Note: the PDK is modified. The flow below ran on IHP SG13G2 with a modified .lib file, in which the cells' delays, pin capacitances and power were randomly rescaled. The results are therefore not those of the original IHP SG13G2. The other PDK files (.lef, .gds, wire RC) are unchanged.

--- src/rtl/probe_mux_rr.sv ---
// probe_mux_rr: round-robin merge of NUM_PORTS child probe streams onto one registered up-link word.
// Locked multi-word messages are compiled in when PROBE_MUX_LOCK_EN is defined.
module probe_mux_rr #(
    parameter int NUM_PORTS = 4,
    parameter int WIDTH     = 32,
    localparam int IDXW     = (NUM_PORTS > 2) ? $clog2(NUM_PORTS) : 1
) (
    input  logic                       UCLK,
    input  logic                       URST,
    input  logic [NUM_PORTS*WIDTH-1:0] DATAUP_IN,
    input  logic [NUM_PORTS-1:0]       DATAVALID_IN,
    input  logic [NUM_PORTS-1:0]       DELAY_IN,
    input  logic [NUM_PORTS-1:0]       LOCK_IN,
    output logic [NUM_PORTS-1:0]       ACK_OUT,
    output logic [WIDTH-1:0]           DATAUP,
    output logic                       DATAVALID,
    output logic [IDXW-1:0]            SRC,
    output logic                       DELAY,
    input  logic                       ACK
);

    localparam logic [IDXW:0] NP  = NUM_PORTS[IDXW:0];
    localparam logic [IDXW:0] ONE = {{IDXW{1'b0}}, 1'b1};

    logic                   r_dv;
    logic [WIDTH-1:0]       r_data;
    logic [IDXW-1:0]        r_src;
    logic [IDXW-1:0]        r_ptr;
    logic                   r_locked;
    logic [IDXW-1:0]        r_lock_port;

    logic                   w_adv;
    logic                   w_any;
    logic                   w_lock_hit;
    logic [NUM_PORTS-1:0]   w_lock_oh;
    logic [NUM_PORTS-1:0]   w_elig;
    logic [NUM_PORTS-1:0]   w_gnt_oh;
    logic [2*NUM_PORTS-1:0] w_rot2;
    logic [IDXW-1:0]        w_off;
    logic [IDXW:0]          w_sum;
    logic [IDXW:0]          w_sum_wr;
    logic [IDXW-1:0]        w_gnt;
    logic [IDXW:0]          w_inc;
    logic [IDXW-1:0]        w_gnt_inc;
    logic [WIDTH-1:0]       w_word;

    // Reset gates the advance so no child sees an acknowledge while the mux is held in reset.
    assign w_adv     = ~URST & (ACK | ~r_dv);
    assign w_lock_oh = NUM_PORTS'(1) << r_lock_port;
    assign w_elig    = r_locked ? (DATAVALID_IN & w_lock_oh) : DATAVALID_IN;
    assign w_any     = |w_elig;

    // Rotating by P puts the highest-priority port at bit 0; the lowest set bit is the offset.
    assign w_rot2 = {w_elig, w_elig} >> r_ptr;

    always_comb begin
        w_off = '0;
        for (int k = NUM_PORTS - 1; k >= 0; k--) begin
            if (w_rot2[k]) w_off = IDXW'(k);
        end
    end

    assign w_sum     = {1'b0, r_ptr} + {1'b0, w_off};
    assign w_sum_wr  = (w_sum >= NP) ? (w_sum - NP) : w_sum;
    assign w_gnt     = w_sum_wr[IDXW-1:0];
    assign w_inc     = {1'b0, w_gnt} + ONE;
    assign w_gnt_inc = (w_inc == NP) ? '0 : w_inc[IDXW-1:0];
    assign w_gnt_oh  = NUM_PORTS'(1) << w_gnt;

    always_comb begin
        w_word = '0;
        for (int k = 0; k < NUM_PORTS; k++) begin
            if (w_gnt == IDXW'(k)) w_word = DATAUP_IN[k*WIDTH +: WIDTH];
        end
    end

`ifdef PROBE_MUX_LOCK_EN
    assign w_lock_hit = |(LOCK_IN & w_gnt_oh);
`else
    logic w_unused_lock;
    assign w_unused_lock = ^LOCK_IN;
    assign w_lock_hit    = 1'b0;
`endif

    assign ACK_OUT = (w_adv & w_any) ? w_gnt_oh : '0;

    always_ff @(posedge UCLK or posedge URST) begin
        if (URST) begin
            r_dv        <= 1'b0;
            r_data      <= '0;
            r_src       <= '0;
            r_ptr       <= '0;
            r_locked    <= 1'b0;
            r_lock_port <= '0;
        end else if (w_adv) begin
            if (w_any) begin
                r_dv   <= 1'b1;
                r_data <= w_word;
                r_src  <= w_gnt;
                // Mid-message words keep P still; the closing word moves P past the locked port.
                if (!r_locked || !w_lock_hit) r_ptr <= w_gnt_inc;
`ifdef PROBE_MUX_LOCK_EN
                r_locked <= w_lock_hit;
                if (w_lock_hit) r_lock_port <= w_gnt;
`endif
            end else begin
                r_dv <= 1'b0;
            end
        end
    end

    assign DATAUP    = r_data;
    assign DATAVALID = r_dv;
    assign SRC       = r_src;
    assign DELAY     = |DELAY_IN | r_dv;

endmodule
--- config.mk ---
export PLATFORM = ihp-sg13g2
export DESIGN_NAME = probe_mux_rr
export DESIGN_NICKNAME = d
export VERILOG_FILES = /design/src/rtl/probe_mux_rr.sv
export SDC_FILE = /design/constraint.sdc
export NUM_CORES = 1
export LEC_CHECK = 0
export ABC_AREA = 1
export CAP_MARGIN = 0
export CORE_ASPECT_RATIO = 0.9
export CORE_UTILIZATION = 28
export DETAILED_ROUTE_END_ITERATION = 8
export DONT_BUFFER_PORTS = 1
export GPL_ROUTABILITY_DRIVEN = 0
export LIB_FILES = /design/modified/sg13g2_stdcell_typ_1p20V_25C.lib
export SYNTH_ARGS = -nofsm -noshare
export SYNTH_HDL_FRONTEND = slang
export SYNTH_SLANG_ARGS = --single-unit
--- constraint.sdc ---
create_clock -name UCLK -period 1.6 [get_ports UCLK]
set_input_delay 0 -clock UCLK [delete_from_list [all_inputs] [get_ports UCLK]]
set_output_delay 0 -clock UCLK [all_outputs]
set_load 0.03 [all_outputs]
--- ihp-sg13g2_excerpts/config.mk ---
# Some lines of ihp-sg13g2/config.mk
# A value set with ?= is a default, which the design's own settings replace.
export DONT_USE_CELLS += \
sg13g2_lgcp_1 \
sg13g2_sighold \
sg13g2_slgcp_1 \
sg13g2_dfrbp_2
export MIN_ROUTING_LAYER    ?= Metal2
export MAX_ROUTING_LAYER    ?= Metal5
--- ihp-sg13g2_excerpts/tech.lef ---
# Some lines of ihp-sg13g2/lef/sg13g2_tech.lef
LAYER Metal2
  TYPE ROUTING ;
  DIRECTION VERTICAL ;
  PITCH 0.48 ;
  WIDTH 0.20 ;
END Metal2
LAYER Metal3
  TYPE ROUTING ;
  DIRECTION HORIZONTAL ;
  PITCH 0.42 ;
  WIDTH 0.20 ;
END Metal3
LAYER Metal4
  TYPE ROUTING ;
  DIRECTION VERTICAL ;
  PITCH 0.48 ;
  WIDTH 0.20 ;
END Metal4
LAYER Metal5
  TYPE ROUTING ;
  DIRECTION HORIZONTAL ;
  PITCH 0.42 ;
  WIDTH 0.20 ;
END Metal5
# Some lines of ihp-sg13g2/lef/sg13g2_stdcell.lef
SITE CoreSite
  CLASS CORE ;
  SIZE 0.48 BY 3.78 ;
END CoreSite
--- ihp-sg13g2_excerpts/setRC.tcl ---
# Some lines of ihp-sg13g2/setRC.tcl
# Resistance in kohm and capacitance in pF, per um of wire. Final timing uses extracted values instead.
set_layer_rc -layer Metal2 -resistance 2.53519E-03 -capacitance 1.69121E-04
set_layer_rc -layer Metal3 -resistance 1.54329E-03 -capacitance 1.82832E-04
set_layer_rc -layer Metal4 -resistance 6.31424E-04 -capacitance 1.66454E-04
set_layer_rc -layer Metal5 -resistance 6.84051E-04 -capacitance 8.57431E-05
set_wire_rc -signal -resistance 2.07259E-03 -capacitance 1.73072E-04
set_wire_rc -clock -resistance 2.48603E-03 -capacitance 1.44812E-04
--- ihp-sg13g2_excerpts/modified/cells.lib ---
/* modified .lib: these are not the original PDK's values */
/* Excerpt of the modified library that the flow read. Cells: for some kinds of gate, the type with
   the most total area after synthesis (run 1). It also covers part of the worst setup path after
   layout (run 1). Delay tables are given for some arcs of that path, cut to the rows and columns
   near its slews and loads. Further tables are examples, with their first few index points only.
   Everything else is left out. */
/* /design/modified/sg13g2_stdcell_typ_1p20V_25C.lib (modified) */
library (sg13g2_stdcell_typ_1p20V_25C) {
  delay_model : table_lookup;
  capacitive_load_unit (1,pf);
  leakage_power_unit : "1pW";
  time_unit : "1ns";
  voltage_unit : "1V";
  nom_voltage : 1.2;
  power_lut_template (POWER_7x7ds1) {
    variable_1 : input_transition_time;
    variable_2 : total_output_net_capacitance;
  }
  lu_table_template (TIMING_DELAY_7x7ds1) {
    variable_1 : input_net_transition;
    variable_2 : total_output_net_capacitance;
  }
  power_lut_template (passive_POWER_7x1ds1) {
    variable_1 : input_transition_time;
  }
  cell (sg13g2_a21oi_1) {
    area : 9.072;
    cell_leakage_power : 53.8042;
    pin (Y) {
      direction : "output";
      function : "!((A1*A2)+B1)";
      timing () {
        related_pin : "A1";
        timing_sense : negative_unate;
        timing_type : combinational;
        cell_rise (TIMING_DELAY_7x7ds1) {
          index_1 ("0.0186, 0.0966");
          index_2 ("0.001, 0.0234, 0.039");
          values ( \
            "0.0333062, 0.126879, 0.190803", \
            "0.0515799, 0.149925, 0.214149" \
          );
        }
      }
      internal_power () {
        related_pin : "B1";
        rise_power (POWER_7x7ds1) {
          index_1 ("0.0186, 0.0966, 0.174");
          index_2 ("0.001, 0.0234, 0.039");
          values ( \
            "0.00125672, 0.00150747, 0.00148434", \
            "0.00122341, 0.00136801, 0.00139492", \
            "0.00130971, 0.00132511, 0.00135845" \
          );
        }
      }
    }
    pin (A1) {
      direction : "input";
      capacitance : 0.00394824;
      rise_capacitance : 0.00391156;
      fall_capacitance : 0.00398492;
    }
    pin (A2) {
      direction : "input";
      capacitance : 0.00399483;
      rise_capacitance : 0.00405552;
      fall_capacitance : 0.00393414;
    }
    pin (B1) {
      direction : "input";
      capacitance : 0.00377056;
      rise_capacitance : 0.00386293;
      fall_capacitance : 0.0036782;
    }
  }
  cell (sg13g2_and3_1) {
    area : 12.7008;
    cell_leakage_power : 68.9311;
    pin (X) {
      direction : "output";
      function : "(A*B*C)";
      timing () {
        related_pin : "A";
        timing_sense : positive_unate;
        timing_type : combinational;
        cell_rise (TIMING_DELAY_7x7ds1) {
          index_1 ("0.0186, 0.0966, 0.174");
          index_2 ("0.001, 0.0234");
          values ( \
            "0.0656273, 0.120821", \
            "0.088841, 0.144407", \
            "0.10574, 0.162426" \
          );
        }
      }
    }
    pin (A) {
      direction : "input";
      capacitance : 0.00324572;
      rise_capacitance : 0.00323661;
      fall_capacitance : 0.00325482;
    }
    pin (B) {
      direction : "input";
      capacitance : 0.00321844;
      rise_capacitance : 0.00327236;
      fall_capacitance : 0.00316453;
    }
    pin (C) {
      direction : "input";
      capacitance : 0.00322877;
      rise_capacitance : 0.00329806;
      fall_capacitance : 0.00315949;
    }
  }
  cell (sg13g2_buf_1) {
    area : 7.2576;
    cell_leakage_power : 102.595;
    pin (X) {
      direction : "output";
      function : "A";
    }
    pin (A) {
      direction : "input";
      capacitance : 0.00239919;
      rise_capacitance : 0.00243029;
      fall_capacitance : 0.00236809;
    }
  }
  cell (sg13g2_buf_8) {
    area : 23.5872;
    pin (X) {
      direction : "output";
      function : "A";
      timing () {
        related_pin : "A";
        timing_sense : positive_unate;
        timing_type : combinational;
        cell_rise (TIMING_DELAY_7x7ds1) {
          index_1 ("0.0186, 0.0966");
          index_2 ("0.001, 0.1872, 0.312");
          values ( \
            "0.0575465, 0.132572, 0.177755", \
            "0.0964889, 0.172726, 0.217755" \
          );
        }
      }
    }
    pin (A) {
      direction : "input";
      capacitance : 0.00907973;
      rise_capacitance : 0.00923138;
      fall_capacitance : 0.00892808;
    }
  }
  cell (sg13g2_dfrbpq_1) {
    area : 48.9888;
    cell_leakage_power : 352.256;
    pin (Q) {
      direction : "output";
      function : "IQ";
    }
    pin (CLK) {
      direction : "input";
      capacitance : 0.00329592;
      rise_capacitance : 0.00353353;
      fall_capacitance : 0.00301871;
      internal_power () {
        rise_power (passive_POWER_7x1ds1) {
          index_1 ("0.0186, 0.0966, 0.174");
          values ( \
            "0.0107154, 0.0103407, 0.0103663" \
          );
        }
      }
    }
    pin (D) {
      direction : "input";
      capacitance : 0.00168935;
      rise_capacitance : 0.00167734;
      fall_capacitance : 0.00170137;
    }
    pin (RESET_B) {
      direction : "input";
      capacitance : 0.00605313;
      rise_capacitance : 0.00606494;
      fall_capacitance : 0.00604327;
    }
    ff (IQ,IQN) {
      clear : "RESET_B'";
      clocked_on : "CLK";
      next_state : "D";
    }
  }
  cell (sg13g2_dfrbpq_2) {
    area : 50.8032;
    pin (Q) {
      direction : "output";
      function : "IQ";
      timing () {
        related_pin : "CLK";
        timing_sense : non_unate;
        timing_type : rising_edge;
        cell_rise (TIMING_DELAY_7x7ds1) {
          index_1 ("0.0186, 0.0966");
          index_2 ("0.001, 0.0468");
          values ( \
            "0.190926, 0.272739", \
            "0.233732, 0.315535" \
          );
        }
      }
    }
    pin (CLK) {
      direction : "input";
      capacitance : 0.00330708;
      rise_capacitance : 0.00354509;
      fall_capacitance : 0.00302939;
    }
    pin (D) {
      direction : "input";
      capacitance : 0.0016937;
      rise_capacitance : 0.00168186;
      fall_capacitance : 0.00170556;
    }
    pin (RESET_B) {
      direction : "input";
      capacitance : 0.00610556;
      rise_capacitance : 0.00611789;
      fall_capacitance : 0.00609529;
    }
    ff (IQ,IQN) {
      clear : "RESET_B'";
      clocked_on : "CLK";
      next_state : "D";
    }
  }
  cell (sg13g2_inv_1) {
    area : 5.4432;
    cell_leakage_power : 47.2524;
    pin (Y) {
      direction : "output";
      function : "!(A)";
    }
    pin (A) {
      direction : "input";
      capacitance : 0.00278143;
      rise_capacitance : 0.00283162;
      fall_capacitance : 0.00273124;
    }
  }
  cell (sg13g2_inv_4) {
    area : 10.8864;
    pin (Y) {
      direction : "output";
      function : "!(A)";
      timing () {
        related_pin : "A";
        timing_sense : negative_unate;
        timing_type : combinational;
        cell_rise (TIMING_DELAY_7x7ds1) {
          index_1 ("0.0186, 0.0966");
          index_2 ("0.001, 0.0936");
          values ( \
            "0.0180468, 0.0911624", \
            "0.0335513, 0.13697" \
          );
        }
      }
    }
    pin (A) {
      direction : "input";
      capacitance : 0.0108845;
      rise_capacitance : 0.0110796;
      fall_capacitance : 0.0106892;
    }
  }
  cell (sg13g2_nand2_2) {
    area : 10.8864;
    pin (Y) {
      direction : "output";
      function : "!(A*B)";
      timing () {
        related_pin : "A";
        timing_sense : negative_unate;
        timing_type : combinational;
        cell_rise (TIMING_DELAY_7x7ds1) {
          index_1 ("0.0186, 0.0966, 0.174");
          index_2 ("0.001, 0.0468, 0.078");
          values ( \
            "0.0159469, 0.0676206, 0.101451", \
            "0.0303981, 0.100895, 0.135899", \
            "0.0373806, 0.127111, 0.166259" \
          );
        }
      }
    }
    pin (A) {
      direction : "input";
      capacitance : 0.00503246;
      rise_capacitance : 0.0051158;
      fall_capacitance : 0.00494913;
    }
    pin (B) {
      direction : "input";
      capacitance : 0.00514182;
      rise_capacitance : 0.00535708;
      fall_capacitance : 0.00492655;
    }
  }
  cell (sg13g2_nand3_1) {
    area : 9.072;
    cell_leakage_power : 47.9516;
    pin (Y) {
      direction : "output";
      function : "!(A*B*C)";
      internal_power () {
        related_pin : "C";
        rise_power (POWER_7x7ds1) {
          index_1 ("0.0186, 0.0966");
          index_2 ("0.001, 0.0234");
          values ( \
            "0.00167643, 0.00168492", \
            "0.00152509, 0.00160887" \
          );
        }
      }
    }
    pin (A) {
      direction : "input";
      capacitance : 0.00259179;
      rise_capacitance : 0.00262417;
      fall_capacitance : 0.00255942;
    }
    pin (B) {
      direction : "input";
      capacitance : 0.00270854;
      rise_capacitance : 0.00280342;
      fall_capacitance : 0.00261366;
    }
    pin (C) {
      direction : "input";
      capacitance : 0.00268125;
      rise_capacitance : 0.00279023;
      fall_capacitance : 0.00257228;
    }
  }
  cell (sg13g2_nor2_1) {
    area : 7.2576;
    cell_leakage_power : 45.6079;
    pin (Y) {
      direction : "output";
      function : "!(A+B)";
      timing () {
        related_pin : "A";
        timing_sense : negative_unate;
        timing_type : combinational;
        cell_rise (TIMING_DELAY_7x7ds1) {
          index_1 ("0.0186, 0.0966");
          index_2 ("0.001, 0.0234");
          values ( \
            "0.0436258, 0.179834", \
            "0.068235, 0.212202" \
          );
        }
      }
    }
    pin (A) {
      direction : "input";
      capacitance : 0.00389207;
      rise_capacitance : 0.00385559;
      fall_capacitance : 0.00392855;
    }
    pin (B) {
      direction : "input";
      capacitance : 0.0037364;
      rise_capacitance : 0.00383075;
      fall_capacitance : 0.00364204;
    }
  }
  cell (sg13g2_o21ai_1) {
    area : 9.072;
    cell_leakage_power : 96.2464;
    pin (Y) {
      direction : "output";
      function : "!((A1+A2)*B1)";
      timing () {
        related_pin : "A2";
        timing_sense : negative_unate;
        timing_type : combinational;
        cell_rise (TIMING_DELAY_7x7ds1) {
          index_1 ("0.0186, 0.0966");
          index_2 ("0.001, 0.0234");
          values ( \
            "0.0450325, 0.1666", \
            "0.067681, 0.194034" \
          );
        }
      }
    }
    pin (A1) {
      direction : "input";
      capacitance : 0.00411329;
      rise_capacitance : 0.0042263;
      fall_capacitance : 0.00400028;
    }
    pin (A2) {
      direction : "input";
      capacitance : 0.00407553;
      rise_capacitance : 0.0043036;
      fall_capacitance : 0.00384747;
    }
    pin (B1) {
      direction : "input";
      capacitance : 0.00391575;
      rise_capacitance : 0.00402554;
      fall_capacitance : 0.00380596;
    }
  }
  cell (sg13g2_or4_1) {
    area : 14.5152;
    cell_leakage_power : 75.7065;
    pin (X) {
      direction : "output";
      function : "(A+B+C+D)";
      timing () {
        related_pin : "A";
        timing_sense : positive_unate;
        timing_type : combinational;
        cell_rise (TIMING_DELAY_7x7ds1) {
          index_1 ("0.0186, 0.0966, 0.174");
          index_2 ("0.001, 0.0234");
          values ( \
            "0.049987, 0.101521", \
            "0.0818662, 0.133287", \
            "0.103895, 0.15623" \
          );
        }
      }
    }
    pin (A) {
      direction : "input";
      capacitance : 0.00248434;
      rise_capacitance : 0.00249698;
      fall_capacitance : 0.00247169;
    }
    pin (B) {
      direction : "input";
      capacitance : 0.00239726;
      rise_capacitance : 0.00243096;
      fall_capacitance : 0.00236358;
    }
    pin (C) {
      direction : "input";
      capacitance : 0.00236581;
      rise_capacitance : 0.00241476;
      fall_capacitance : 0.00231688;
    }
    pin (D) {
      direction : "input";
      capacitance : 0.002287;
      rise_capacitance : 0.00238711;
      fall_capacitance : 0.00218689;
    }
  }
}
# results with the modified .lib
# Word-level counts from Yosys, hierarchy flattened
# Index checks and enable logic that the tools add are counted.
dict set report op_classes {
  addsub 3
  mul 0
  div 0
  n_lt_le_gt_ge 1
  n_eq_ne 4
  shifts 2
  muxes 12
  bitwise 6
  n_reduce_logical 4
}
# cell count
set ops {}
lappend ops {{two-way mux 32 bit} 4}
lappend ops {{two-way mux 2 bit} 6}
lappend ops {{OR reduction 4 bit} 2}
lappend ops {{>> shifter 8 x 2 -> 4 bit} 1}
lappend ops {{== test 2 bit, second input constant} 2}
lappend ops {{two-way mux 4 bit} 1}
lappend ops {{<< shifter 1 x 2 -> 4 bit, first input constant} 1}
lappend ops {{adder 2 x 1 -> 3 bit, second input constant} 1}
lappend ops {{adder 2 x 2 -> 3 bit} 1}
lappend ops {{== test 3 bit, second input constant} 1}
lappend ops {{greater-or-equal comparator 3 bit, second input constant} 1}
lappend ops {{AND 1 bit} 2}
lappend ops {{== test 2 x 1 -> 1 bit, second input constant} 1}
lappend ops {{zero test 2 bit} 1}
lappend ops {{inverter 1 bit} 2}
lappend ops {{bitwise OR 1 bit} 2}
lappend ops {{AND reduction 2 bit} 1}
lappend ops {{subtractor 2 x 1 -> 2 bit, second input constant} 1}
lappend ops {{two-way mux 1 bit} 1}
dict set report word_totals {
  ff_bits 37
  latchBits 0
  ram_bits 0
  rom_bits 0
  mem_count 0
}

# Logic depth before layout (Yosys ltp)
# Gate-level depths: netlist (run 1).
dict set report depth {
  ltp_word 13
  mapped_depth 17
  mapped_depth_nobuf 15
}

# Least setup slack after synthesis (run 1)
# OpenSTA, ideal clock, no wires.
dict set report synth_timing {
  path_type {reg2reg}
  startpoint {register r_ptr[0]}
  endpoint {register r_ptr[1]}
  arrival_ns 1.226
  required_time_ns 1.466
  setup_slack_ns 0.240
  path_stages_with_launch 13
  n_path_buf 1
  period_less_slack_ns 1.360
  cell_sequence {dfrbpq_1 > inv_4 > nand2_2 > nand2_2 > o21ai_1 > nand2_1 > nand3_1 > nand2_2 > inv_2 > buf_2 > nand2_1 > nor2_1 > nand3b_1}
}
dict set report synth_between {
  elab_chain_cells 11
}
# element line_no
set synth_rtl {}
lappend synth_rtl {{from (decl)} 28} ;# logic [IDXW-1:0] r_ptr;
lappend synth_rtl {{from (signal assigned)} 101} ;# if (!r_locked || !w_lock_hit) r_ptr <= w_gnt_inc;
lappend synth_rtl {{>> shifter 8 x 2 -> 4 bit} 54} ;# assign w_rot2 = {w_elig, w_elig} >> r_ptr;
lappend synth_rtl {{two-way mux 2 bit (4 in a row)} 59} ;# if (w_rot2[k]) w_off = IDXW'(k);
lappend synth_rtl {{adder 2 x 2 -> 3 bit *} 63} ;# assign w_sum = {1'b0, r_ptr} + {1'b0, w_off};
lappend synth_rtl {{greater-or-equal comparator 3 bit or subtractor 2 x 1 -> 2 bit (tied branches)} 64} ;# assign w_sum_wr = (w_sum >= NP) ? (w_sum - NP) : w_sum;
lappend synth_rtl {{two-way mux 2 bit *} 64}
lappend synth_rtl {{adder 2 x 1 -> 3 bit *} 66} ;# assign w_inc = {1'b0, w_gnt} + ONE;
lappend synth_rtl {{== test 3 bit} 67} ;# assign w_gnt_inc = (w_inc == NP) ? '0 : w_inc[IDXW-1:0];
lappend synth_rtl {{two-way mux 2 bit *} 67}
# Every way passes the cells marked *; elsewhere a longest branch is shown, timed or not.
# A chain may end at the register's enable or synchronous reset.

# Worst setup path in the final report (run 1)
dict set report layout_timing {
  startpoint {register r_ptr[0]}
  endpoint {register r_data[29] (netlist: DATAUP[29])}
}
dict set report layout_between {
  elab_chain_cells 13
}
# element line_no
set layout_rtl {}
lappend layout_rtl {{>> shifter 8 x 2 -> 4 bit} 54}
lappend layout_rtl {{two-way mux 2 bit (4 in a row)} 59}
lappend layout_rtl {{adder 2 x 2 -> 3 bit *} 63}
lappend layout_rtl {{greater-or-equal comparator 3 bit or subtractor 2 x 1 -> 2 bit (tied branches)} 64}
lappend layout_rtl {{two-way mux 2 bit *} 64}
lappend layout_rtl {{zero test 2 bit} 73} ;# if (w_gnt == IDXW'(k)) w_word = DATAUP_IN[k*WIDTH +: WIDTH];
lappend layout_rtl {{two-way mux 32 bit (3 in a row)} 73}
lappend layout_rtl {{two-way mux 32 bit *} 73}
lappend layout_rtl {{to (signal assigned)} 98} ;# r_data <= w_word;
lappend layout_rtl {{to (decl)} 26} ;# logic [WIDTH-1:0] r_data;
# Marks and branches as above.

# Use of the excerpt's cells after synthesis (run 1)
# cell_type count total_area_um2
set synth_cells_by_type {}
lappend synth_cells_by_type {dfrbpq_1 37 1812.6}
lappend synth_cells_by_type {nand3_1 88 798.3}
lappend synth_cells_by_type {a21oi_1 59 535.2}
lappend synth_cells_by_type {nor2_1 36 261.3}
lappend synth_cells_by_type {inv_1 42 228.6}
lappend synth_cells_by_type {buf_1 18 130.6}
lappend synth_cells_by_type {buf_8 3 70.8}
lappend synth_cells_by_type {nand2_2 4 43.5}
lappend synth_cells_by_type {o21ai_1 3 27.2}
lappend synth_cells_by_type {or4_1 1 14.5}
lappend synth_cells_by_type {and3_1 1 12.7}
lappend synth_cells_by_type {inv_4 1 10.9}
lappend synth_cells_by_type {{types not in the excerpt (8)} 138 1170.3}
lappend synth_cells_by_type {total 431 5116.6}

# Cell delays on the worst setup path of the routed design (run 1)
# Loads are pin plus wire capacitance. Wire resistance can move a delay away from a plain table lookup.
dict set report layout_path_start {
  path_type {reg2reg}
  launch_clk_at_ns 0.1774
}
# cell_type arc edge_in_out input_wire_delay_ns in_slew_ns fanout load_pF cell_delay_ns
set layout_path_arcs {}
lappend layout_path_arcs {dfrbpq_2 {CLK -> Q} {rise -> rise} 0.0000 0.0274 6 0.0320 0.2510}
lappend layout_path_arcs {inv_4 {A -> Y} {rise -> fall} 0.0002 0.0862 6 0.0321 0.0616}
lappend layout_path_arcs {nand2_2 {A -> Y} {fall -> rise} 0.0005 0.0447 2 0.0108 0.0332}
lappend layout_path_arcs {nand2_2 {A -> Y} {rise -> fall} 0.0001 0.0276 2 0.0096 0.0385}
lappend layout_path_arcs {o21ai_1 {A2 -> Y} {fall -> rise} 0.0001 0.0326 3 0.0183 0.1436}
lappend layout_path_arcs {nand2_1 {B -> Y} {rise -> fall} 0.0002 0.1608 2 0.0066 0.0790}
lappend layout_path_arcs {nand3_1 {A -> Y} {fall -> rise} 0.0000 0.0492 4 0.0201 0.0746}
lappend layout_path_arcs {nand2_2 {A -> Y} {rise -> fall} 0.0001 0.0789 3 0.0215 0.0747}
lappend layout_path_arcs {inv_4 {A -> Y} {fall -> rise} 0.0004 0.0637 7 0.0616 0.0856}
lappend layout_path_arcs {buf_8 {A -> X} {rise -> rise} 0.0011 0.0826 8 0.0351 0.1033}
lappend layout_path_arcs {buf_2 {A -> X} {rise -> rise} 0.0003 0.0336 8 0.0362 0.1203}
lappend layout_path_arcs {buf_2 {A -> X} {rise -> rise} 0.0008 0.0853 4 0.0184 0.1185}
lappend layout_path_arcs {nand3_1 {A -> Y} {rise -> fall} 0.0002 0.0507 1 0.0084 0.0787}
lappend layout_path_arcs {nand2_1 {A -> Y} {fall -> rise} 0.0001 0.0765 1 0.0064 0.0449}
lappend layout_path_arcs {a21oi_1 {B1 -> Y} {rise -> fall} 0.0001 0.0354 1 0.0070 0.0301}
lappend layout_path_arcs {a21oi_1 {A1 -> Y} {fall -> rise} 0.0001 0.0507 1 0.0040 0.0537}
dict set report layout_path_end {
  arrival_ns 1.5731
  required_time_ns 1.6429
  setup_slack_ns 0.0698
}

# results with the modified .lib
==> out/results.tsv, run 1 <==
metric	value	unit
worst slew pin tran	0.267	ns
Initial DRC Count	366	
Commonest cells post-synth	nand2_1 (95), nand3_1 (88), a21oi_1 (59)	
Antenna Cells	0	
IO buf count	0	
post-route ant nets	0	
FMAX	653	MHz
Clock Path Buffers	2	
Vias/cell	6.37	
final-layout fill cell count	1084	
hold_sp	DATAUP_IN[52]	
first-pass GRT wire length	27.0	mm
count of different cell masters after synthesis	20	
HPWL after DPL	13.2	mm
Critical Path End Type	register	
Min-Delay Path Class	primary input to register	
main flop type after synthesis	dfrbpq_1	
WP data arrival	1.57	ns
crit path cell chain	inv_4 > nand2_2 > nand2_2 > o21ai_1 > nand2_1 > nand3_1 > nand2_2 > inv_4 > buf_8 > buf_2 > buf_2 > nand3_1 > nand2_1 > a21oi_1 > a21oi_1	
post-synthesis xor/xnor area fraction	0	
GRT Residual Overflow	0	
worst hold slack	0.00201	ns
CP Launch Type	register	
clock buffer count from CTS	9	
status	finished clean	
post-synth top area share	0.354	
Root Buffer	buf_8	
core area	17700	um2
Worst Setup SP	r_ptr[0]	
Die Area	29000	um2
Ports	183	
flops & latches, synth	37	
largest net degree at the start of global routing	9	
Nets	730	
Well Taps	0	
clock transition at the registers of the reported paths	0.03	ns
largest family of logic cells by synthesized area	simple AND/OR/NAND/NOR gates	
die height	163	um
worst r2r src	r_ptr[0]	
First-pass DRT Iterations	5	
wire length per cell	32.7	um
largest area contributor in the synthesized netlist	dfrbpq_1	
Max-slew headroom	0.894	
CP max-delay cell	dfrbpq_2	
delay of the slowest critical-path stage	0.25	ns
Clock Skew	0.00330	ns
Synth Warn #	1	
die width	177	um
post-synthesis mux area share	0	
synth top area cells	dfrbpq_1 (35%), nand3_1 (16%), nand2_1 (13%)	
share of cells above drive strength 1	0.117	
fin crit period	1.53	ns
pins over their fanout limit	0	
final setup vio count	0	
top-count cell post-synth	nand2_1	
htree depth	3	
Final Max Tran Viols	0	
Max-cap violations	0	
compound-gate portion of the synthesized area	0.141	
RSZ-0062 raised after global routing	true	
via count	3743	
Seq/Total Area, Yosys	0.354	
Skew-Pair Late Insertion Delay	0.18	ns
post-synthesis net count	574	
fin crit share	0.956	
CTS Sinks	37	
antenna violations before repair	0	
vias in the first global route	3559	
Crit Path Class	register to register	
Post-route DRC	0	
Initial Utilization	0.289	
Hold Vio Cnt, Final	0	
synthesis-to-layout area growth	46.6	%
GRT Overall Usage	0.0855	
num rows	33	
average cell area after synthesis	11.9	um2
most used cell, CP	nand2_2	
largest fanout on the critical path	8	
Synth Cell Area	5120	um2
CTS tree	done	
Post-Syn Instances	431	
post-detailed-routing wire length	19.2	mm
WP data required	1.64	ns
Simple-Gate Fraction of Synth Area	0.398	
## worst max-delay path: cells and delay by family (launching register included)
kind | cells | cell delay, ns
AND/OR/NAND/NOR | 7 | 0.41
AO/OA/AOI/OAI | 3 | 0.22
buffers and inverters | 5 | 0.49
flip-flops | 1 | 0.25
## cell type report
cell class	count	area, um2	share of cell area
inverters	45	259	0.0346
multi-input cells	318	2770	0.369
flip-flops and latches	37	1810	0.242
clock buffers	12	256	0.0341
repair buffers	176	2400	0.320
## per-layer routing
metal	part of all wire	wire length [um]	track usage
Metal2	0.50	9690	0.216
Metal3	0.42	8050	0.127
Metal4	0.077	1490	0.0107
Metal5	0.00026	5	0
## repair_timing
| item | 4_1_cts | 5_1_grt |
|---|---|---|
| endpoints found under the setup margin | 5 | 35 |
| setup buffers | 2 | 4 |
| pin swaps | 1 | 1 |
| hold buffers | 101 | 6 |
| hold endpoints to repair | 33 | 6 |
| resized for setup | 2 | 25 |
## logic make-up after synthesis
family,Yosys count
simple gates,245
flops,37
buf+inv,76
compound gates,73
## final timing paths
check | to | slack (ns) | cells past startpoint
worst min-delay path | DATAUP[20] | 0.002 | 4
min in group asynchronous | DATAUP[2] | 0.10 | 1
worst min register to register | r_ptr[0] | 0.38 | 2
max in group asynchronous | DATAUP[14] | 0.96 | 3
worst max register to register | DATAUP[29] | 0.07 | 15
worst max-delay path | DATAUP[29] | 0.07 | 15
## registers in the layout, indices dropped and copies added (netlist names)
name / flops
DATAUP: 32
DATAVALID: 1
SRC: 2
r_ptr: 2
## per-stage QoR
step | util | cell area [um2] | TNS [ns] | std cells | setup slack (ns)
after floorplan | - | 5120 | 0 | 431 | 0.240
after global placement | 0.304 | 5390 | 0 | 464 | 0.124
after detailed placement | 0.304 | 5390 | -0.0150 | 464 | -0.0104
after CTS | 0.413 | 7320 | 0 | 579 | 0.0310
after global routing | 0.423 | 7500 | -0.458 | 588 | -0.0521
final | 0.423 | 7500 | 0 | 588 | 0.0698
## placed cells by master (no fill, tap or decap), types with 18 or more instances in the layout
cell / Yosys / final
dlygate4sd3_1: 0 / 107
dfrbpq_1: 37 / 36
nand3_1: 88 / 88
inv_1: 42 / 41
nand2_1: 95 / 94
a21oi_1: 59 / 58
buf_2: 10 / 27
nand4_1: 18 / 18
nor2_1: 36 / 35
buf_1: 18 / 34
Power of run 1 is not shown: default switching activity piles up to over one toggle a cycle in this logic, so the estimate is an artifact.
==> inputs of run 2 (changes only) <==
- CTS_BUF_LIST: unset -> sg13g2_buf_8
# results with the modified .lib
==> out/results.tsv, run 2 (synthesized netlist as in run 1, its figures left out) <==
metric	value	unit	change
largest net degree at the start of global routing	9		unchanged
Skew-Pair Late Insertion Delay	0.18	ns	about the same
via count	3704		was 3,743
GRT Residual Overflow	0		unchanged
Clock Path Buffers	2		unchanged
worst slew pin tran	0.253	ns	was 0.267 ns
Max-cap violations	0		unchanged
Initial Utilization	0.289		unchanged
commonest cells after routing, fill and taps aside	dlygate4sd3_1 (107), nand2_1 (93), nand3_1 (88)		was dlygate4sd3_1 (107), nand2_1 (94), nand3_1 (88)
Antenna Cells	0		unchanged
Core Util, Final	0.423		unchanged
Post-route DRC	0		unchanged
htree depth	3		unchanged
Ports	183		unchanged
RSZ-0062 raised after global routing	true		unchanged
CTS tree	done		unchanged
GRT Overall Usage	0.0851		was 0.0855
share of cells above drive strength 1	0.112		was 0.117
crit path cell chain	inv_4 > nand2_2 > nand2_2 > o21ai_1 > nand3_1 > inv_1 > a21oi_1 > buf_1 > buf_2 > nand3_1 > nand2_1 > a21oi_1 > a21oi_1		was inv_4 > nand2_2 > nand2_2 > o21ai_1 > nand2_1 > nand3_1 > nand2_2 > inv_4 > buf_8 > buf_2 > buf_2 > nand3_1 > nand2_1 > a21oi_1 > a21oi_1
pins over their fanout limit	0		unchanged
Die Area	29000	um2	unchanged
WP data arrival	1.57	ns	about the same
core area	17700	um2	unchanged
status	finished clean		unchanged
Final Max Tran Viols	0		unchanged
commonest non-fill, non-tap cell in the layout	dlygate4sd3_1		unchanged
most used cell, CP	a21oi_1		was nand2_2
first-pass GRT wire length	26.9	mm	was 27.0 mm
Max-slew headroom	0.899		was 0.894
Critical Path End Type	register		unchanged
clock buffer count from CTS	9		unchanged
die width	177	um	unchanged
Setup WS pre-CTS	-0.0104	ns	unchanged
clock transition at the registers of the reported paths	0.03	ns	about the same
synthesis-to-layout area growth	46.6	%	unchanged
max FFs per register	32		unchanged
WP data required	1.65	ns	was 1.64 ns
HPWL after DPL	13.2	mm	unchanged
CTS Sinks	37		unchanged
Initial DRC Count	331		was 366
Min-Delay Path Class	primary input to register		unchanged
Crit Path Class	register to register		unchanged
Well Taps	0		unchanged
Vias/cell	6.29		was 6.37
IO buf count	0		unchanged
First-pass DRT Iterations	4		was 5
CP max-delay cell	dfrbpq_2		unchanged
post-detailed-routing wire length	19.1	mm	was 19.2 mm
Worst Slack Setup Final	0.0779	ns	was 0.0698 ns
Nets	731		was 730
CP Launch Type	register		unchanged
final setup vio count	0		unchanged
largest fanout on the critical path	8		unchanged
wire length per cell	32.5	um	was 32.7 um
Hold Vio Cnt, Final	0		unchanged
Clock Skew	0.00311	ns	was 0.00330 ns
FMAX	657	MHz	was 653 MHz
die height	163	um	unchanged
post-route ant nets	0		unchanged
fin crit share	0.951		was 0.956
delay of the slowest critical-path stage	0.25	ns	about the same
fin crit period	1.52	ns	was 1.53 ns
num rows	33		unchanged
vias in the first global route	3568		was 3,559
Root Buffer	buf_8		unchanged
antenna violations before repair	0		unchanged
[run 2: timing repair]
item	in CTS	in global routing
resized for setup	2	27
pin swaps	1	2
hold buffers	101	6
setup buffers	2	4
cloned	0	0
setup endpoints to repair	5	35
hold endpoints to repair	33	6
[run 2: final timing paths]
kind	start	end	slack, ns	cells past startpoint
max	r_ptr[0]	DATAUP[29]	0.08	13
min	DATAUP_IN[52]	DATAUP[20]	0.0009	4
max reg2reg	r_ptr[0]	DATAUP[29]	0.08	13
min reg2reg	r_ptr[0]	r_ptr[0]	0.38	2
max in group asynchronous	URST	DATAUP[12]	0.96	3
min in group asynchronous	URST	DATAUP[2]	0.11	1
[run 2: layer usage]
| layer | track usage | up-vias | share of wire | routed length (um) |
|---|---|---|---|---|
| Metal5 | 0 | - | 0.0018 | 35 |
| Metal4 | 0.00988 | 6 | 0.080 | 1530 |
| Metal3 | 0.127 | 231 | 0.42 | 8040 |
| Metal2 | 0.214 | 1689 | 0.50 | 9510 |
| Metal1 | - | 1778 | - | - |
[run 2: per-stage QoR]
stage,TNS [ns],cell area [um2],instances,hold slack (ns)
floorplan,0,5120,431,0.102
global placement,0,5390,464,0.113
detailed placement,-0.0150,5390,464,0.115
CTS,0,7290,579,-0.0164
global route,-0.0828,7500,589,-0.000896
finish,0,7500,589,0.000882
[run 2: cell type report]
cell class,instances,area (um2)
inverters,45,259
clock inverters,3,16.3
flip-flops and latches,37,1810
multi-input cells,318,2770
repair buffers,177,2430
clock buffers,9,212
fillers,1080,10200
[run 2: critical path, delay by kind of cell, from the launching register on]
family                 cells  cell delay (ns)
buffers and inverters      4             0.47
AND/OR/NAND/NOR            5             0.33
AO/OA/AOI/OAI              4             0.33
flip-flops                 1             0.25
Power of run 2 is left out for the same reason.
==> inputs of run 3 (changes only) <==
- PLACE_DENSITY: unset -> 0.51
# results with the modified .lib
==> out/results.tsv, run 3 (synthesized netlist as in run 1, its figures left out) <==
metric	value	unit	change
via count	3721		was 3,704
vias in the first global route	3515		was 3,568
CP max-delay cell	dfrbpq_2		unchanged
clock buffer count from CTS	9		unchanged
HPWL after DPL	12.8	mm	was 13.2 mm
GR Util Metal4	0.00392		was 0.00988
fin crit share	0.922		was 0.951
Worst Slack Setup Final	0.124	ns	was 0.0779 ns
Antenna Cells	0		unchanged
largest fanout on the critical path	8		unchanged
FMAX	678	MHz	was 657 MHz
status	finished clean		unchanged
first-pass GRT wire length	26.5	mm	was 26.9 mm
GRT Residual Overflow	0		unchanged
Min-Delay Path Class	primary input to register		unchanged
synthesis-to-layout area growth	46.8	%	was 46.6%
crit path cell chain	inv_4 > nand2_2 > nand2_2 > o21ai_1 > nand2_1 > nand3_1 > nand2_2 > inv_2 > buf_4 > buf_4 > buf_4 > nand3_1 > nand2_1 > a21oi_2 > a21oi_1		was inv_4 > nand2_2 > nand2_2 > o21ai_1 > nand3_1 > inv_1 > a21oi_1 > buf_1 > buf_2 > nand3_1 > nand2_1 > a21oi_1 > a21oi_1
IO buf count	0		unchanged
antenna violations before repair	0		unchanged
max FFs per register	32		unchanged
wire length per cell	31.4	um	was 32.5 um
largest net degree at the start of global routing	9		unchanged
die height	163	um	unchanged
dpl cells	463		was 464
CTS tree	done		unchanged
Critical Path End Type	register		unchanged
Root Buffer	buf_8		unchanged
Vias/cell	6.29		about the same
Nets	734		was 731
Top Usage Layer GRT	Metal2		unchanged
share of cells above drive strength 1	0.101		was 0.112
Die Area	29000	um2	unchanged
num rows	33		unchanged
core area	17700	um2	unchanged
htree depth	3		unchanged
clock transition at the registers of the reported paths	0.03	ns	about the same
WP data arrival	1.52	ns	was 1.57 ns
Setup WS pre-CTS	0.0253	ns	was -0.0104 ns
CTS Sinks	37		unchanged
Final Max Tran Viols	0		unchanged
Max-slew headroom	0.881		was 0.899
delay of the slowest critical-path stage	0.25	ns	about the same
Skew-Pair Late Insertion Delay	0.18	ns	about the same
Initial Utilization	0.289		unchanged
Post-route DRC	0		unchanged
Well Taps	0		unchanged
commonest cells after routing, fill and taps aside	dlygate4sd3_1 (112), nand2_1 (93), nand3_1 (88)		was dlygate4sd3_1 (107), nand2_1 (93), nand3_1 (88)
Initial DRC Count	272		was 331
Clock Path Buffers	2		unchanged
Ports	183		unchanged
Layout Cells excl Fill	592		was 589
pins over their fanout limit	0		unchanged
Clock Skew	0.00295	ns	was 0.00311 ns
worst hold slack	0.000145	ns	was 0.000882 ns
grt Metal3 use	0.135		was 0.127
post-route ant nets	0		unchanged
Hold Vio Cnt, Final	0		unchanged
CP delay by family, top	buffers and inverters		unchanged
WP data required	1.64	ns	was 1.65 ns
Max-cap violations	0		unchanged
First-pass DRT Iterations	5		was 4
fin crit period	1.48	ns	was 1.52 ns
CP Launch Type	register		unchanged
GR Util Metal2	0.203		was 0.214
Crit Path Class	register to register		unchanged
Buf/Inv on CP	5		was 4
die width	177	um	unchanged
worst slew pin tran	0.298	ns	was 0.253 ns
post-detailed-routing wire length	18.6	mm	was 19.1 mm
final setup vio count	0		unchanged
GRT Overall Usage	0.0836		was 0.0851
commonest non-fill, non-tap cell in the layout	dlygate4sd3_1		unchanged
## run 3: cell types whose count changed in the layout (fill, tap and decap cells not counted), sizes merged
| cell | previous run | this run |
|---|---|---|
| buf | 79 | 77 |
| dlygate4sd3 | 107 | 112 |
## run 3: final cells by class
type | count | area [um2]
Sequential cell | 37 | 1810
Timing Repair Buffer | 180 | 2440
Multi-Input combinational cell | 318 | 2770
Inverter | 45 | 256
Clock buffer | 9 | 212
Fill cell | 1112 | 10200
Clock inverter | 3 | 16.3
## run 3: worst register-to-register path, delay by kind of cell, from the launching register on
kind	cells	stage delay (ns)
AOI/OAI and AO/OA	3	0.18
buffers and inverters	5	0.49
DFF	1	0.25
and+or+nand+nor	7	0.42
## run 3: what timing repair did
item / in CTS / in global routing
hold buffers: 101 / 11
pin swaps: 0 / 1
gates resized for setup: 1 / 30
endpoints found under the setup margin: 1 / 36
hold endpoints to repair: 33 / 11
setup buffers: 0 / 5
## run 3: worst paths after layout
check / from / endpoint / slack [ns] / cells past startpoint
worst max-delay path: r_ptr[0] / DATAUP[14] / 0.12 / 15
worst min-delay path: DATAUP_IN[46] / DATAUP[14] / 0.0001 / 4
worst max register to register: r_ptr[0] / DATAUP[14] / 0.12 / 15
worst min register to register: r_ptr[0] / r_ptr[0] / 0.37 / 2
max in group asynchronous: URST / DATAUP[13] / 0.90 / 3
min in group asynchronous: URST / r_ptr[1] / 0.24 / 1
## run 3: through the flow
stage	instance area [um2]	utilization	TNS, ns
after CTS	7210	0.407	0
final	7510	0.424	0
after floorplan	5120	-	0
after global placement	5320	0.300	0
after global routing	7510	0.424	-0.292
after detailed placement	5320	0.300	0
## run 3: per-layer routing
metal | share of wire | vias to the layer above | wire length [um]
Metal5 | 0.00092 | - | 17
Metal1 | - | 1790 | -
Metal3 | 0.45 | 185 | 8300
Metal4 | 0.062 | 5 | 1150
Metal2 | 0.49 | 1741 | 9110
Power of run 3 is left out for the same reason.
